### config.mk
export PLATFORM = asap7
export DESIGN_NAME = cntr_mod
export DESIGN_NICKNAME = d
export VERILOG_FILES = /design/src/rtl/cntr_pkg.sv /design/src/rtl/cntr_presc.sv /design/src/rtl/cntr_mod.sv
export SDC_FILE = /design/constraint.sdc
export NUM_CORES = 1
export LEC_CHECK = 0
export BUFFER_PORTS_ARGS = -buffer_cell BUFx2_ASAP7_75t_R
export CAP_MARGIN = 15
export CELL_PAD_IN_SITES_DETAIL_PLACEMENT = 1
export CELL_PAD_IN_SITES_GLOBAL_PLACEMENT = 1
export CORE_MARGIN = 1.2
export CORE_UTILIZATION = 35
export CORNER = WC
export CTS_CLUSTER_DIAMETER = 15
export DETAILED_ROUTE_END_ITERATION = 16
export PLACE_DENSITY = 0.75
export SLEW_MARGIN = 20
export SYNTH_ARGS = -nofsm -noshare
export SYNTH_HDL_FRONTEND = slang
export SYNTH_HIERARCHICAL = 1
export SYNTH_MINIMUM_KEEP_SIZE = 0
export SYNTH_SLANG_ARGS = --single-unit
### constraint.sdc
# times in ps, capacitances in fF
create_clock -name clk -period 461 [get_ports clk]
set_clock_uncertainty 5 [all_clocks]
set_input_delay 23.05 -clock clk [delete_from_list [all_inputs] [get_ports clk]]
set_output_delay 23.05 -clock clk [all_outputs]
set_load 5 [all_outputs]
### src/rtl/cntr_pkg.sv
// Shared definitions for the cntr_mod counter: default sizes and terminal-value helper.
package cntr_pkg;

   localparam int unsigned DEF_WIDTH = 16;
   localparam int unsigned DEF_PRESC = 1;

   // Highest value the counter reaches: modulo-1, or all ones when modulo is 0.
   function automatic longint unsigned calc_top(input int unsigned     width,
                                                input longint unsigned modulo);
      if (modulo != 0) begin
         return modulo - 64'd1;
      end
      return (64'd1 << width) - 64'd1;
   endfunction

endpackage

### src/rtl/cntr_presc.sv
// Prescaler for cntr_mod: counts ce cycles 0..PRESC-1 and flags the last one.
// With PRESC=1 no state is built and tick is always 1.
module cntr_presc
   import cntr_pkg::*;
#(
   parameter int unsigned PRESC = DEF_PRESC
) (
   input  logic clk,
   input  logic rst,
   input  logic ce,
   input  logic clr,
   output logic tick
);

   if (PRESC <= 1) begin : g_bypass
      logic unused_in;
      assign unused_in = ^{clk, rst, ce, clr};
      assign tick      = 1'b1;
   end else begin : g_cnt
      localparam int unsigned   CW   = $clog2(PRESC);
      localparam logic [CW-1:0] LAST = CW'(PRESC - 1);

      logic [CW-1:0] cnt_q, cnt_d;

      // Next count: clear wins, otherwise advance on ce and wrap after the last value.
      always_comb begin
         cnt_d = cnt_q;
         if (clr) begin
            cnt_d = '0;
         end else if (ce) begin
            cnt_d = (cnt_q == LAST) ? '0 : cnt_q + 1'b1;
         end
      end

      // Prescale count register.
      always_ff @(posedge clk) begin
         if (rst) begin
            cnt_q <= '0;
         end else begin
            cnt_q <= cnt_d;
         end
      end

      assign tick = (cnt_q == LAST);
   end

endmodule

### src/rtl/cntr_mod.sv
// Up/down modulo counter with prescaler, load, wrap/saturate and terminal count.
// Define CNTR_MOD_CAPTURE_EN to build the capture register behind cap/cap_val;
// otherwise cap is ignored and cap_val is tied to 0.
module cntr_mod
   import cntr_pkg::*;
#(
   parameter int unsigned     WIDTH  = DEF_WIDTH,
   parameter longint unsigned MODULO = 0,
   parameter int unsigned     PRESC  = DEF_PRESC,
   parameter int unsigned     SAT    = 0
) (
   input  logic             clk,
   input  logic             rst,
   input  logic             ce,
   input  logic             up,
   input  logic             ld,
   input  logic [WIDTH-1:0] ld_val,
   input  logic             cap,
   output logic [WIDTH-1:0] out,
   output logic             tc,
   output logic             ovf,
   output logic [WIDTH-1:0] cap_val
);

   localparam logic [WIDTH-1:0] TOP      = WIDTH'(calc_top(WIDTH, MODULO));
   localparam bit               SATURATE = (SAT != 0);

   logic [WIDTH-1:0] out_q, out_d;
   logic             ovf_q, ovf_d;
   logic             tick, step, at_bound;

   // A load restarts the prescale so the first step after it takes a full PRESC ce cycles.
   cntr_presc #(
      .PRESC(PRESC)
   ) u_presc (
      .clk (clk),
      .rst (rst),
      .ce  (ce),
      .clr (ld),
      .tick(tick)
   );

   assign step     = ce & tick;
   assign at_bound = up ? (out_q == TOP) : (out_q == '0);
   assign tc       = step & at_bound;

   // Next count and overflow: load beats step; a step at the bound wraps or saturates.
   always_comb begin
      out_d = out_q;
      ovf_d = 1'b0;
      if (ld) begin
         out_d = (ld_val > TOP) ? TOP : ld_val;
      end else if (step) begin
         ovf_d = at_bound;
         if (up) begin
            out_d = at_bound ? (SATURATE ? TOP : '0) : out_q + 1'b1;
         end else begin
            out_d = at_bound ? (SATURATE ? '0 : TOP) : out_q - 1'b1;
         end
      end
   end

   // Count and overflow-pulse registers.
   always_ff @(posedge clk) begin
      if (rst) begin
         out_q <= '0;
         ovf_q <= 1'b0;
      end else begin
         out_q <= out_d;
         ovf_q <= ovf_d;
      end
   end

   assign out = out_q;
   assign ovf = ovf_q;

`ifdef CNTR_MOD_CAPTURE_EN
   logic [WIDTH-1:0] cap_q;

   // Capture the pre-edge count, so a same-cycle load or step does not leak in.
   always_ff @(posedge clk) begin
      if (rst) begin
         cap_q <= '0;
      end else if (cap) begin
         cap_q <= out_q;
      end
   end

   assign cap_val = cap_q;
`else
   logic unused_cap;
   assign unused_cap = cap;
   assign cap_val    = '0;
`endif

endmodule

### asap7_excerpts/config.mk
# Excerpt of asap7/config.mk
# A value set with ?= is a default, which the design's own settings replace.
export DONT_USE_CELLS          = *x1p*_ASAP7* *xp*_ASAP7*
export DONT_USE_CELLS          += SDF* ICG*
export IO_PLACER_H             ?= M4
export IO_PLACER_V             ?= M5
export MIN_ROUTING_LAYER       ?= M2
export MIN_CLK_ROUTING_LAYER   ?= M4
export MAX_ROUTING_LAYER       ?= M7
### asap7_excerpts/tech.lef
# Excerpt of asap7/lef/asap7_tech_1x_201209.lef
LAYER M1
  TYPE ROUTING ;
  DIRECTION VERTICAL ;
  PITCH 0.036 ;
  WIDTH 0.018 ;
END M1
LAYER M2
  TYPE ROUTING ;
  DIRECTION HORIZONTAL ;
  WIDTH 0.018 ;
  PITCH 0.045 0.036 ;
END M2
LAYER M3
  TYPE ROUTING ;
  DIRECTION VERTICAL ;
  PITCH 0.036 ;
  WIDTH 0.018 ;
END M3
LAYER M4
  TYPE ROUTING ;
  DIRECTION HORIZONTAL ;
  PITCH 0.048 ;
  WIDTH 0.024 ;
END M4
LAYER M5
  TYPE ROUTING ;
  DIRECTION VERTICAL ;
  PITCH 0.048 ;
  WIDTH 0.024 ;
END M5
LAYER M6
  TYPE ROUTING ;
  DIRECTION HORIZONTAL ;
  PITCH 0.064 ;
  WIDTH 0.032 ;
END M6
LAYER M7
  TYPE ROUTING ;
  DIRECTION VERTICAL ;
  PITCH 0.064 ;
  WIDTH 0.032 ;
  TYPE ROUTING ;
  DIRECTION VERTICAL ;
END M7
# Excerpt of asap7/lef/asap7sc7p5t_28_R_1x_220121a.lef
SITE asap7sc7p5t
  CLASS CORE ;
  SIZE 0.054 BY 0.270 ;
END asap7sc7p5t
### asap7_excerpts/setRC.tcl
# Excerpt of asap7/setRC.tcl
# Resistance in kohm and capacitance in fF, per um of wire. Final timing uses extracted values instead.
set_layer_rc -layer M2 -resistance 4.62311E-02 -capacitance 1.84542E-01
set_layer_rc -layer M3 -resistance 3.63251E-02 -capacitance 1.53955E-01
set_layer_rc -layer M4 -resistance 2.03083E-02 -capacitance 1.89434E-01
set_layer_rc -layer M5 -resistance 1.93005E-02 -capacitance 1.71593E-01
set_layer_rc -layer M6 -resistance 1.18619E-02 -capacitance 1.76146E-01
set_layer_rc -layer M7 -resistance 1.25311E-02 -capacitance 1.47030E-01
set_wire_rc -signal -resistance 3.23151E-02 -capacitance 1.73323E-01
set_wire_rc -clock -resistance 5.13971E-02 -capacitance 1.44549E-01
### asap7_excerpts/cells.lib
/* Excerpt of the cell library that the flow read, with its values unchanged. It holds, for a
   selection of cell families, the type with the most instances after synthesis of run 1. It also
   covers part of the worst setup path after synthesis of run 1. Delay tables are given for some
   arcs of that path, cut to the rows and columns near its slews and loads. Where several tables fit
   an arc's edges, the slowest sets its delay; tables that set no delay on this path are left out.
   Units and nominal conditions, the same in each file, are given once. Other cells, attributes and
   tables are omitted. */
/* asap7/lib/NLDM/asap7sc7p5t_AO_RVT_SS_nldm_211120.lib.gz */
library (asap7sc7p5t_AO_RVT_SS_nldm_211120) {
  delay_model : table_lookup;
  capacitive_load_unit (1,ff);
  leakage_power_unit : "1pW";
  time_unit : "1ps";
  voltage_unit : "1V";
  nom_temperature : 100;
  nom_voltage : 0.63;
  operating_conditions (PVT_0P63V_100C) {
    process : 1;
    temperature : 100;
    voltage : 0.63;
  }
  lu_table_template (delay_template_7x7_x1) {
    variable_1 : input_net_transition;
    variable_2 : total_output_net_capacitance;
  }
  cell (AO21x1_ASAP7_75t_R) {
    area : 0.08748;
    pin (Y) {
      direction : output;
      function : "(A1 * A2) + (B)";
      timing () {
        related_pin : "B";
        timing_sense : positive_unate;
        timing_type : combinational;
        when : "(!A1 * A2)";
        cell_fall (delay_template_7x7_x1) {
          index_1 ("10, 20");
          index_2 ("0.72, 1.44, 2.88");
          values ( \
            "32.5565, 37.1781, 45.1118", \
            "34.9007, 39.5338, 47.4676" \
          );
        }
      }
    }
    pin (A1) {
      direction : input;
      capacitance : 0.514506;
    }
    pin (A2) {
      direction : input;
      capacitance : 0.528252;
    }
    pin (B) {
      direction : input;
      capacitance : 0.529141;
    }
  }
  cell (AO22x1_ASAP7_75t_R) {
    area : 0.13122;
    leakage_power () {
      value : 1510.12;
    }
    pin (Y) {
      direction : output;
      function : "(A1 * A2) + (B1 * B2)";
    }
    pin (A1) {
      direction : input;
      capacitance : 0.347415;
    }
    pin (A2) {
      direction : input;
      capacitance : 0.380679;
    }
    pin (B1) {
      direction : input;
      capacitance : 0.36981;
    }
    pin (B2) {
      direction : input;
      capacitance : 0.395381;
    }
  }
}
/* asap7/lib/NLDM/asap7sc7p5t_INVBUF_RVT_SS_nldm_220122.lib.gz */
library (asap7sc7p5t_INVBUF_RVT_SS_nldm_211120) {
  lu_table_template (delay_template_7x7_x1) {
    variable_1 : input_net_transition;
    variable_2 : total_output_net_capacitance;
  }
  cell (BUFx2_ASAP7_75t_R) {
    area : 0.0729;
    leakage_power () {
      value : 1885.9;
    }
    pin (Y) {
      direction : output;
      function : "A";
    }
    pin (A) {
      direction : input;
      capacitance : 0.5065;
    }
  }
  cell (BUFx6f_ASAP7_75t_R) {
    area : 0.1458;
    pin (Y) {
      direction : output;
      function : "A";
      timing () {
        related_pin : "A";
        timing_sense : positive_unate;
        timing_type : combinational;
        cell_fall (delay_template_7x7_x1) {
          index_1 ("10, 20, 40");
          index_2 ("2.88, 5.76, 11.52");
          values ( \
            "25.3251, 28.6431, 34.2268", \
            "28.8082, 32.1925, 37.8381", \
            "35.6888, 39.0962, 44.7122" \
          );
        }
      }
    }
    pin (A) {
      direction : input;
      capacitance : 1.11924;
    }
  }
  cell (INVx1_ASAP7_75t_R) {
    area : 0.04374;
    leakage_power () {
      value : 707.158;
    }
    pin (Y) {
      direction : output;
      function : "!A";
    }
    pin (A) {
      direction : input;
      capacitance : 0.578766;
    }
  }
}
/* asap7/lib/NLDM/asap7sc7p5t_OA_RVT_SS_nldm_211120.lib.gz */
library (asap7sc7p5t_OA_RVT_SS_nldm_211120) {
  lu_table_template (delay_template_7x7_x1) {
    variable_1 : input_net_transition;
    variable_2 : total_output_net_capacitance;
  }
  cell (OA211x2_ASAP7_75t_R) {
    area : 0.11664;
    pin (Y) {
      direction : output;
      function : "(A1 * B * C) + (A2 * B * C)";
      timing () {
        related_pin : "B";
        timing_sense : positive_unate;
        timing_type : combinational;
        when : "(A1 * A2 * C)";
        cell_fall (delay_template_7x7_x1) {
          index_1 ("20, 40");
          index_2 ("1.44, 2.88, 5.76");
          values ( \
            "57.5715, 63.7942, 73.5612", \
            "64.5959, 70.8144, 80.6286" \
          );
        }
      }
    }
    pin (A1) {
      direction : input;
      capacitance : 0.452518;
    }
    pin (A2) {
      direction : input;
      capacitance : 0.481403;
    }
    pin (B) {
      direction : input;
      capacitance : 0.364942;
    }
    pin (C) {
      direction : input;
      capacitance : 0.375156;
    }
  }
}
/* asap7/lib/NLDM/asap7sc7p5t_SEQ_RVT_SS_nldm_220123.lib */
library (asap7sc7p5t_SEQ_RVT_SS_nldm_220123) {
  lu_table_template (delay_template_7x7) {
    variable_1 : input_net_transition;
    variable_2 : total_output_net_capacitance;
  }
  cell (DFFHQNx1_ASAP7_75t_R) {
    area : 0.2916;
    leakage_power () {
      value : 3148.24;
    }
    pin (QN) {
      direction : output;
      function : "IQN";
      timing () {
        related_pin : "CLK";
        timing_sense : non_unate;
        timing_type : rising_edge;
        cell_fall (delay_template_7x7) {
          index_1 ("5, 10");
          index_2 ("1.44, 2.88, 5.76, 11.52");
          values ( \
            "77.2515, 90.3294, 109.369, 140.568", \
            "79.0601, 92.1511, 111.196, 142.39" \
          );
        }
      }
    }
    pin (CLK) {
      direction : input;
      capacitance : 0.446638;
    }
    pin (D) {
      direction : input;
      capacitance : 0.524726;
    }
    ff (IQN,IQNN) {
      clocked_on : "CLK";
      next_state : "!D";
    }
  }
}
/* asap7/lib/NLDM/asap7sc7p5t_SIMPLE_RVT_SS_nldm_211120.lib.gz */
library (asap7sc7p5t_SIMPLE_RVT_SS_nldm_211120) {
  lu_table_template (delay_template_7x7_x1) {
    variable_1 : input_net_transition;
    variable_2 : total_output_net_capacitance;
  }
  cell (NOR2x1_ASAP7_75t_R) {
    area : 0.08748;
    leakage_power () {
      value : 1352.53;
    }
    pin (Y) {
      direction : output;
      function : "(!A * !B)";
    }
    pin (A) {
      direction : input;
      capacitance : 0.940205;
    }
    pin (B) {
      direction : input;
      capacitance : 0.955654;
    }
  }
  cell (OR4x1_ASAP7_75t_R) {
    area : 0.10206;
    pin (Y) {
      direction : output;
      function : "(A) + (B) + (C) + (D)";
      timing () {
        related_pin : "C";
        timing_sense : positive_unate;
        timing_type : combinational;
        cell_fall (delay_template_7x7_x1) {
          index_1 ("5, 10, 20");
          index_2 ("0.72, 1.44, 2.88");
          values ( \
            "55.8305, 62.1563, 72.2673", \
            "56.8317, 63.1459, 73.2411", \
            "58.7006, 65.0076, 75.1061" \
          );
        }
      }
    }
    pin (A) {
      direction : input;
      capacitance : 0.553988;
    }
    pin (B) {
      direction : input;
      capacitance : 0.50988;
    }
    pin (C) {
      direction : input;
      capacitance : 0.505853;
    }
    pin (D) {
      direction : input;
      capacitance : 0.524946;
    }
  }
}
# Word-level counts from Yosys, hierarchy flattened
# Index checks and enable logic that the tools add are counted.
dict set report totals {
  reg_bits 17
  latchBits 0
  mem_bits_rw 0
  romBits 0
  input_bits 22
  out_inout_bits 34
  elab_cells 16
  mem_count 0
}
dict set report classes {
  addsub 2
  mul 0
  div_mod_pow 0
  magnitude_cmp 0
  eq_ne 1
  shifts 0
  mux 6
  bitwise_logic 2
  n_reduce_logical 3
}
# op count
set op_table {}
lappend op_table {{16-bit two-way mux} 5}
lappend op_table {{16-bit by 1-bit adder with 16-bit output (second input constant)} 1}
lappend op_table {{16-bit == test (second input constant)} 1}
lappend op_table {{16-bit logical NOT} 1}
lappend op_table {{16-bit by 1-bit subtractor with 16-bit output (second input constant)} 1}
lappend op_table {{3-bit OR reduction} 1}
lappend op_table {{2-bit nonzero test} 1}
lappend op_table {{1-bit AND} 1}
lappend op_table {{1-bit two-way mux} 1}
lappend op_table {{1-bit NOT} 1}

# Longest topological paths before layout
# Gate-level depths: netlist of run 1.
dict set report logic_depth {
  depth_word 6
  mapped_depth 8
  depth_no_buf 5
}

# Hierarchy
# The synthesis of run 1 kept the hierarchy.
# module instances cells_each area_per_inst_um2 seq_area_each_um2
set modules_own_cells {}
lappend modules_own_cells {cntr_mod 1 200 22.672 4.957}
lappend modules_own_cells {cntr_presc 1 2 0.117 0.000}

# Least setup slack after synthesis of run 1
# No wires, ideal clock.
dict set report synth_timing {
  path_kind {register to register}
  startpoint {reg out_q[2], in the netlist out[2]}
  endpoint {reg out_q[11], in the netlist out[11]}
  setup_time_ps 9.2
  t_arrival_ps 395.2
  required_time_ps 446.8
  setup_slack_ps 51.6
  stages_incl_launch_ff 7
  path_buffers 1
  period_less_slack_ps 409.4
  cell_sequence {DFFHQNx1 > OR4x1 > BUFx6f > OR4x1 > OA211x2 > AO21x1 > AO21x2}
}
dict set report synth_between {
  elab_chain_len 6
  elab_cells_between_ends 10
  classes_between {add/sub (2); eq/ne (1); mux (6); reduce/logical (1)}
}
# item line_no
set synth_rtl {}
lappend synth_rtl {{from (decl)} cntr_mod.sv:28} ;# logic [WIDTH-1:0] out_q, out_d;
lappend synth_rtl {{from (signal assigned)} cntr_mod.sv:69} ;# out_q <= out_d;
lappend synth_rtl {{branches (longest 3 deep; another with 16-bit by 1-bit subtractor with 16-bit output)} --}
lappend synth_rtl {{16-bit two-way mux (*)} cntr_mod.sv:55} ;# if (up) begin
lappend synth_rtl {{16-bit two-way mux (*)} cntr_mod.sv:53} ;# end else if (step) begin
lappend synth_rtl {{16-bit two-way mux (*)} cntr_mod.sv:51} ;# if (ld) begin
# Every way passes the cells marked *. The select of a mux whose other input is x is not followed.
# A chain may end at the register's enable or synchronous reset.

# Worst setup path after layout of run 1
dict set report layout_timing {
  startpoint {reg out_q[10], in the netlist out[10]}
  endpoint {out tc}
}
dict set report layout_between {
  elab_chain_len 3
  elab_cells_between_ends 4
  classes_between {eq/ne (1); mux (1); bitwise (1); reduce/logical (1)}
}
# item line_no
set layout_rtl {}
lappend layout_rtl {{16-bit == test / 16-bit logical NOT (equally long branches)} cntr_mod.sv:44} ;# assign at_bound = up ? (out_q == TOP) : (out_q == '0);
lappend layout_rtl {{1-bit two-way mux (*)} cntr_mod.sv:44}
lappend layout_rtl {{1-bit AND (*)} cntr_mod.sv:45} ;# assign tc = step & at_bound;
lappend layout_rtl {{to (decl)} cntr_mod.sv:20} ;# output logic tc,
# Every way passes the cells marked *; elsewhere a longest branch is shown, timed or not.

# The excerpt's cells in the synthesized netlist of run 1
# cell_type count total_area_um2
set synth_cells_by_type {}
lappend synth_cells_by_type {BUFx2 31 2.260}
lappend synth_cells_by_type {INVx1 21 0.919}
lappend synth_cells_by_type {AO22x1 19 2.493}
lappend synth_cells_by_type {DFFHQNx1 17 4.957}
lappend synth_cells_by_type {NOR2x1 15 1.312}
lappend synth_cells_by_type {AO21x1 6 0.525}
lappend synth_cells_by_type {OA211x2 5 0.583}
lappend synth_cells_by_type {OR4x1 3 0.306}
lappend synth_cells_by_type {BUFx6f 2 0.292}
lappend synth_cells_by_type {{types not in the excerpt (21)} 83 9.142}
lappend synth_cells_by_type {total 202 22.789}

# Slew, load and delay along the worst setup path after synthesis of run 1
# No wires, ideal clock.
dict set report synth_path_start {
  path_kind {register to register}
  launch_clock_arrival_ps 0.0
}
# cell_type arc edges input_transition_ps fanout output_load_fF cell_delay_ps
set synth_path_arcs {}
lappend synth_path_arcs {DFFHQNx1 {CLK -> QN} {rise -> fall} 0.0 7 4.35 98.2}
lappend synth_path_arcs {OR4x1 {D -> Y} {fall -> fall} 68.6 1 1.12 70.3}
lappend synth_path_arcs {BUFx6f {A -> Y} {fall -> fall} 27.3 5 4.80 33.6}
lappend synth_path_arcs {OR4x1 {C -> Y} {fall -> fall} 15.7 2 1.53 64.8}
lappend synth_path_arcs {OA211x2 {B -> Y} {fall -> fall} 30.9 1 0.53 57.5}
lappend synth_path_arcs {AO21x1 {B -> Y} {fall -> fall} 19.8 1 0.53 33.6}
lappend synth_path_arcs {AO21x2 {B -> Y} {fall -> fall} 13.5 1 0.52 37.2}
dict set report synth_capture {
  t_arrival_ps 395.2
  required_time_ps 446.8
  setup_slack_ps 51.6
}

==> impl_results.md, run 1 <==
- Initial DRC count: 41
- Reg clk slew, reported paths: 53 ps
- Worst Setup Start Kind: register
- Synth warn: 33
- GRT Total Usage: about 6.2%
- Number of global-route vias before repair: between 1,500 and 2,000
- DIE HEIGHT: between 10 and 15 um
- P&R area growth vs syn: 26.5%
- Fill cells: 471
- Sequential Area: 4.96 um2
- Initial Utilization: 36.4%
- Root buffer cell: BUFx2
- Die W: about 10 um
- Most frequent cells in the layout: BUFx2, INVx1, AO22x1
- Unique cell type count in the Yosys netlist: 30
- Fin nets: roughly 280
- DR WL/cell: roughly 1.8 um
- Max-slew violations: 0
- Post-synthesis cell area: roughly 23 um2
- Switching Share: about 32%
- First-pass GRT wire length: about 880 um
- Period utilisation layout: 97.3%
- Outcome: finished, final reports clean
- HPWL after DPL: 420 um
- TritonRoute pass-1 iters: 4
- Worst-path maximum fanout: 4
- Seq/Total Area, Yosys: 21.8%
- Worst slew pin tran: around 130 ps
- Unrepaired setup endpoints after global routing: no
- Placed cell count: a little under 300
- Gate Count Post-Synth: approximately 200
- Layout Cells excl Fill: between 300 and 400
- Async SR Flop Fraction: 0%
- Vias: between 1,500 and 2,000
- ANT nets after route: 0
- Hold Slack: 5.24 ps
- Avg Vias per Cell: 6.19
- Remaining global-route overflow: 0
- Flop pwr share: 32.8%
- Comb power frac: 37.4%
- Crit path DAT: around 420 ps
- Die area: around 110 um2
- Area occupied by multi-input gates: 14.4 um2
- Io pins: 56
- Core area: approximately 63 um2
- Power Dens Cells: 4110 nW/um2
- Share of layout cells above drive strength 1: 46.7%
- Max-Cap Viols: 0
- Peak supply drop: between 0.0015 and 0.002 V
- FF+latch count, synth: 17
- Minimum clock period: between 400 and 500 ps
- Final setup violation count: 0
- Critical path type: reg -> out
- Maximum clock rate: between 2000 and 2500 MHz
- CTS tree: done
- Worst-case clock buffer depth: 2
- Clock share of power: 29.9%
- Slew headroom: about three fifths
- Placer Congestion: between 0.5 and 0.6
- Syn_area_per_cell: approximately 0.11 um2
- Total routed wirelength: 569 um
- Final hold vios: 0
- Largest net degree at the start of global routing: 18
- H-tree depth: 1
- WP data required: ~430 ps
- Clock Latency Late Sink: 72 ps
- Final Util: 46.1%
- Internal Power: ~80 uW
- Commonest non-fill, non-tap cell in the layout: BUFx2
- Setup TNS: 0 ps
- FP Rows: 29
- Leakage: around 0.34 uW
- Synth Flop Type: DFFHQNx1
- IO buf count: 38
- Crit end category: output pin
- DRC Markers: 0
- Clock Sinks: 17
- CTS Buf Count: 3
- ANT cells: 0
- Net Switching: 38.5 uW
- Hold Crit Class: in -> reg
## power by group through the flow
stage / Combinational [uW] / Clock [uW] / Sequential, uW
global route: 46.5 / 36.7 / 39.0
global placement: 39.1 / 0 / 41.3
finish: 44.3 / 35.4 / 38.9
floorplan: 34.2 / 0 / 41.0
CTS: 43.2 / 35.3 / 39.0
detailed placement: 39.3 / 0 / 41.4
## what timing repair did
action / CTS / global route
setup endpoints to repair: 1 / 1
cloned: 0 / 0
gates resized for setup: 2 / 3
setup buffers: 15 / 2
endpoints found under the hold margin: 1 / 6
pin swaps: 3 / 6
hold buffers: 1 / 6
## flip-flops by register name (all words and copies together), names as in the netlist
signal  flops
ovf         1
out        16
## through the flow
stage          cell area, um2  power, uW  setup WS, ps
2_1_floorplan            23.4       75.2          51.6
3_3_place_gp             26.2       80.4          45.7
3_5_place_dp             26.2       80.7          42.0
4_1_cts                  28.1        118          1.02
5_1_grt                  28.8        122         0.966
6_report                 28.8        119          12.4
## routing by layer
metal / track usage (%) / vias up / routed length, um
M1: - / 791 / -
M2: 13.2 / 1049 / 223
M3: 12.4 / 102 / 271
M4: 2.05 / 32 / 45
M5: 2.24 / 0 / 28
M6: 0 / 0 / 0
M7: 0 / - / 0
## critical path, stage by stage (launching register included)
cell and delay (ps):
DFFHQNx1 100, BUFx3 40, AND5x1 61, AND5x1 54, AO21x1 34, AND2x2 34
BUFx6f 28
## synth_stat cells (all sizes together), types with 4 or more instances
cell    count  area [um2]
OR3         4       0.350
OR4         4       0.423
AND2       14        1.22
AO32        7       0.816
INV        21       0.919
DFFHQN     17        4.96
XNOR2      13        2.08
AND3       14        1.22
OA211       5       0.583
AND5        4       0.467
AND4        5       0.525
AO22       19        2.49
NOR2       15        1.31
OR2         4       0.350
AO21        7       0.627
BUF        33        2.55
## final cells by class
type | instances | area share (%)
Timing Repair Buffer | 73 | 18.9
Inverter | 21 | 3.19
Clock buffer | 4 | 2.28
Tap cell | 58 | 5.86
Multi-Input combinational cell | 129 | 50.0
Tie cell | 17 | 2.58
Sequential cell | 17 | 17.2
## path summary, 6_finish.rpt
kind                            endpoint  slack [ps]  depth (start not counted)        from
worst max-delay path                  tc          12                          6     out[10]
worst min-delay path             out[10]           5                          3  ld_val[10]
worst max register to register   out[11]          14                          6      out[2]
worst min register to register       ovf         143                          2     out[15]
## kinds of logic after synthesis
group | Yosys count | synth area share (%)
other | 2 | 0.384
flip-flops | 17 | 21.8
XOR/XNOR | 14 | 9.85
buffers and inverters | 54 | 15.2
AO/OA/AOI/OAI | 46 | 24.1
AND/OR/NAND/NOR | 69 | 28.7
(Power assumes the default switching activity.)
==> run 2, diff against run 1 <==
--- a/config.mk
+++ b/config.mk
@@ -14,7 +14,9 @@
 export CORNER = WC
 export CTS_CLUSTER_DIAMETER = 15
 export DETAILED_ROUTE_END_ITERATION = 16
+export MAX_ROUTING_LAYER = M5
 export PLACE_DENSITY = 0.75
+export RECOVER_POWER = 50
 export SLEW_MARGIN = 20
 export SYNTH_ARGS = -nofsm -noshare
 export SYNTH_HDL_FRONTEND = slang
==> run 2 against run 1 <==
Clock-buffer cell count did not move. Register-to-register slack improved by 4 ps. Sequential share of layout area rose by 0.38 points. Utilization fell by 1.0 points. Via count fell by 1.6%. Die area did not move. Non-clock buffer count fell by 5. Sequential power barely moved. Routed wire length fell by 0.88%. Setup slack got worse by 1.3 ps. Power fell by 10%. Worst hold slack got worse by 1.5 ps.
==> impl_results.md, run 2 (same netlist as run 1, synthesis figures left out) <==
- Final setup violation count: 0
- Fin nets: approximately 280
- Root buffer cell: BUFx2
- R2R Path Start: out[2]
- H-tree depth: 1
- Crit path cell chain: AND2x2 -> AND5x1 -> AND5x1 -> AO21x1 -> AND2x2 -> BUFx6f
- Leakage: 0.327 uW
- CTS Buf Count: 3
- Avg Vias per Cell: between 6 and 7
- CP Capture Point: tc
- Outcome: finished, final reports clean
- Crit path DAT: roughly 420 ps
- DIE HEIGHT: around 10 um
- Hold Crit Class: in -> reg
- Clock Latency Late Sink: ~69 ps
- Period utilisation layout: a little under 100%
- DR WL/cell: ~1.8 um
- WP data required: between 400 and 500 ps
- ANT cells: 0
- Share of layout cells above drive strength 1: between 40 and 50%
- GRT Total Usage: ~8%
- Critical Path Source: out[8]
- Worst slew pin tran: 129 ps
- Worst Setup Start Kind: register
- DRC Markers: 0
- Reg2reg end: out[11]
- CTS tree: done
- Slew headroom: about 60%
- Hold Crit Depth: 3
- IO buf count: 38
- Place WS: 44.7 ps
- HPWL after DPL: 418 um
- Minimum clock period: around 450 ps
- Total routed wirelength: 564 um
- Area occupied by multi-input gates: 14.4 um2
- Clock Sinks: 17
- Hold_buf cts: 0
- Sequential Area: about 5.0 um2
- Final hold vios: 0
- Power Dens Cells: roughly 3800 nW/um2
- Max-slew violations: 0
- Layout Cells excl Fill: 314
- R2R cell count: 6
- Largest register FFs: 16
- Worst path slowest cell: DFFHQNx1
- Placer Congestion: roughly 0.57
- Number of global-route vias before repair: roughly 2,000
- TritonRoute pass-1 iters: 3
- First-pass GRT wire length: approximately 890 um
- Hold Slack: 3.77 ps
- Io pins: between 50 and 60
- ANT nets after route: 0
- Commonest non-fill, non-tap cell in the layout: BUFx2
- Remaining global-route overflow: 0
- Initial DRC count: between 40 and 50
- Placed cell count: 291
- Min setup slack post-route: approximately 11 ps
- Slowest cell delay on critical path: around 97 ps
- Crit end category: output pin
- Vias: a little under 2,000
- Die W: roughly 10 um
- Maximum clock rate: ~2200 MHz
- Hold path start: ld_val[13]
- R2r setup slk: ~18 ps
- P&R area growth vs syn: 23.8%
- Critical path type: reg -> out
- Initial Utilization: 36.4%
- Largest net degree at the start of global routing: 18
- Core area: roughly 63 um2
- Worst-path maximum fanout: 3
- Fill cells: 468
- Peak supply drop: ~0.00096 V
- Reg clk slew, reported paths: 53 ps
- FP Rows: 29
- Most frequent cells in the layout: BUFx2, INVx1, AO22x1
- Die area: 110 um2
- Worst-case clock buffer depth: 2
- Max-Cap Viols: 0
[run 2: changes by cell type in the layout (fill, tap and decap cells not counted), sizes merged]
cell  delta
BUF      -5
[run 2: through the flow]
step,utilization [%],area [um2],setup TNS (ps),total power [uW]
2_1_floorplan,-,23.4,0,75.2
3_3_place_gp,41.8,26.2,0,80.4
3_5_place_dp,41.8,26.2,0,80.7
4_1_cts,44.2,27.7,0,106
5_1_grt,45.1,28.2,-1.28,111
6_report,45.1,28.2,0,107
[run 2: per-layer routing]
layer	track usage [%]	routed length (um)	vias up
M7	-	0	-
M6	-	0	0
M5	2.24	28	0
M4	1.50	35	32
M3	12.3	265	103
M2	13.8	234	1028
M1	-	-	780
[run 2: final cells by class]
type / count / area share [%]
clock buffer: 4 / 1.50
inverter: 21 / 3.26
multi-input combinational: 129 / 51.1
sequential: 17 / 17.6
tap: 58 / 5.99
tie: 17 / 2.64
timing repair buffer: 68 / 17.9
[run 2: worst min path at each step]
stage,end,slack [ps]
2_1_floorplan,out[2],59
3_3_place_gp,out[2],87
3_5_place_dp,out[13],87
4_1_cts,out[13],2
5_1_grt,out[5],0.8
6_report,out[13],4
[run 2: power breakdown]
part / leakage [uW] / switching (uW) / internal (uW)
sequential: 0.0470 / 2.12 / 36.8
clock: 0.00707 / 11.9 / 12.4
combinational: 0.273 / 23.0 / 20.0
total: 0.327 / 37.1 / 69.2
[run 2: timing repair]
action                                  in CTS  in global routing
pin swaps                                    2                  3
resized for setup                            2                  3
endpoints found under the setup margin       1                  1
setup buffers                               14                  5
[run 2: critical path: cells and delay by family (launching register included)]
| family | cells | cell delay, ps |
|---|---|---|
| AND/OR/NAND/NOR | 4 | 195 |
| AO/OA/AOI/OAI | 1 | 34 |
| buffers and inverters | 1 | 28 |
| flip-flops | 1 | 97 |
==> run 3, diff against run 2 <==
==> constraint.sdc (replaced) <==
# times in ps, capacitances in fF
create_clock -name clk -period 461 [get_ports clk]
set_clock_uncertainty 5 [all_clocks]
set_input_delay 23.05 -clock clk [delete_from_list [all_inputs] [get_ports clk]]
set_output_delay 23.05 -clock clk [all_outputs]
set_load 10 [all_outputs]
==> run 3 against run 2 <==
Clock-buffer cell count is the same. Worst hold slack improved by 2.4 ps. Fmax is essentially flat. Global-route usage shrank 0.38 points. Combinational power increased by 18%. Setup slack better by 0.070 ps. Power grew 17%. Critical path type unchanged. Final area up 0.93%. Routed wire length fell by 3.4%. Cell count up 0.64%.
==> impl_results.md, run 3 (same netlist as run 1, synthesis figures left out) <==
- Wl on M2: between 200 and 250 um
- WP data required: 433 ps
- CTS tree: done
- Slowest cell delay on critical path: around 99 ps
- Largest net degree at the start of global routing: 18
- Largest register FFs: 16
- H-tree depth: 1
- Reg clk slew, reported paths: about 52 ps
- Max-slew violations: 0
- Vias: slightly below 2,000
- Minimum clock period: ~450 ps
- Die W: about 10 um
- Worst-case clock buffer depth: 2
- P&R area growth vs syn: 24.9%
- Hold Crit Class: in -> reg
- DR WL/cell: ~1.7 um
- Die area: between 100 and 150 um2
- Crit end category: output pin
- Critical path type: reg -> out
- Number of global-route vias before repair: about 1,900
- Core area: ~63 um2
- CTS Buf Count: 3
- Final setup violation count: 0
- Leakage: about 0.33 uW
- Io pins: 56
- Flop pwr share: approximately 31%
- Crit path cell chain: AND2x2 -> AND5x1 -> AND5x1 -> AO21x1 -> AND2x2 -> BUFx6f
- Share of layout cells above drive strength 1: 45.3%
- Max-Cap Viols: 0
- GRT Total Usage: 7.65%
- Hold path start: ld_val[10]
- ANT cells: 0
- Root buffer cell: BUFx2
- Clock share of power: ~28%
- Switching Share: between 30% and 40%
- Place WS: 48.7 ps
- Most frequent cells in the layout: BUFx2, INVx1, AO22x1
- Avg Vias per Cell: a little over 6
- Area post-placement: between 20 and 30 um2
- Final Util: 45.5%
- R2R Path Start: out[0]
- Setup TNS: 0 ps
- Comb power frac: around 40%
- Net Switching: approximately 46 uW
- Clock Sinks: 17
- DRC Markers: 0
- Commonest non-fill, non-tap cell in the layout: BUFx2
- TritonRoute pass-1 iters: 3
- Peak supply drop: around 0.0015 V
- Period utilisation layout: 97.6%
- ANT nets after route: 0
- Placer Congestion: slightly below 0.6
- Initial Utilization: between 30% and 40%
- M4 WL: roughly 29 um
- Maximum clock rate: approximately 2200 MHz
- Worst slew pin tran: ~140 ps
- DIE HEIGHT: roughly 10 um
- Worst Setup Start Kind: register
- Worst-path maximum fanout: 3
- Remaining global-route overflow: 0
- Min setup slack post-route: 11.1 ps
- Outcome: finished, final reports clean
- Crit path DAT: approximately 420 ps
- WL M3: 256 um
- Slew headroom: about 56%
- Internal Power: between 70 and 80 uW
- Hold Slack: a little over 6 ps
- FP Rows: 29
- First-pass GRT wire length: around 850 um
- IO buf count: 38
- Initial DRC count: 27
- Power Dens Cells: 4400 nW/um2
- Design area: 28.5 um2
- Total routed wirelength: 545 um
- HPWL after DPL: 421 um
- Worst path slowest cell: DFFHQNx1
- Final hold vios: 0
- Clock Latency Late Sink: slightly above 70 ps
- Critical Path Source: out[9]
- Fin nets: around 280
[run 3: changes by cell type in the layout (fill, tap and decap cells not counted), sizes merged]
cell / delta
BUF: +2
[run 3: final timing paths]
path | endpoint | slack (ps) | cells after the start
setup / recovery | tc | 11 | 6
hold / removal | out[10] | 6 | 3
setup reg to reg | out[10] | 26 | 7
hold reg to reg | ovf | 141 | 2
[run 3: through the flow]
stage | power [uW] | instances
floorplan | 83.3 | 217
global placement | 89.1 | 296
detailed placement | 89.4 | 296
CTS | 124 | 306
global route | 129 | 316
finish | 125 | 316
[run 3: timing repair]
action,CTS,global route
setup buffers,4,5
resized for setup,3,1
endpoints found under the setup margin,1,1
hold buffers,2,5
pin swaps,1,4
endpoints found under the hold margin,2,5
cloned,0,0
[run 3: routing by layer]
metal	vias to the layer above	part of all wire, %	GRT usage, %
M3	109	47	11.7
M7	-	0	-
M4	30	5.3	1.50
M6	0	0	-
M1	785	-	-
M2	1006	43	13.1
M5	0	4.6	2.24
[run 3: worst max-delay path, delay by kind of cell, from the launching register on]
family,cells,cell delay [ps]
and+or+nand+nor,4,186
buffers and inverters,1,34
DFF,1,99
AOI/OAI and AO/OA,1,34
[run 3: power groups by stage]
stage | clock network (uW) | logic, uW | registers [uW]
3_5_place_dp | 0 | 48.6 | 40.7
3_3_place_gp | 0 | 48.4 | 40.7
4_1_cts | 35.3 | 49.7 | 39.1
2_1_floorplan | 0 | 42.3 | 41.0
6_report | 35.0 | 51.1 | 39.0
5_1_grt | 36.5 | 53.2 | 39.3
[run 3: layout make-up]
| class | count | area, um2 |
|---|---|---|
| Clock buffer | 4 | 0.656 |
| Fill cell | 462 | 34.1 |
| Inverter | 21 | 0.919 |
| Multi-Input combinational cell | 129 | 14.3 |
| Sequential cell | 17 | 4.96 |
| Tap cell | 58 | 1.69 |
| Tie cell | 17 | 0.744 |
| Timing Repair Buffer | 70 | 5.18 |
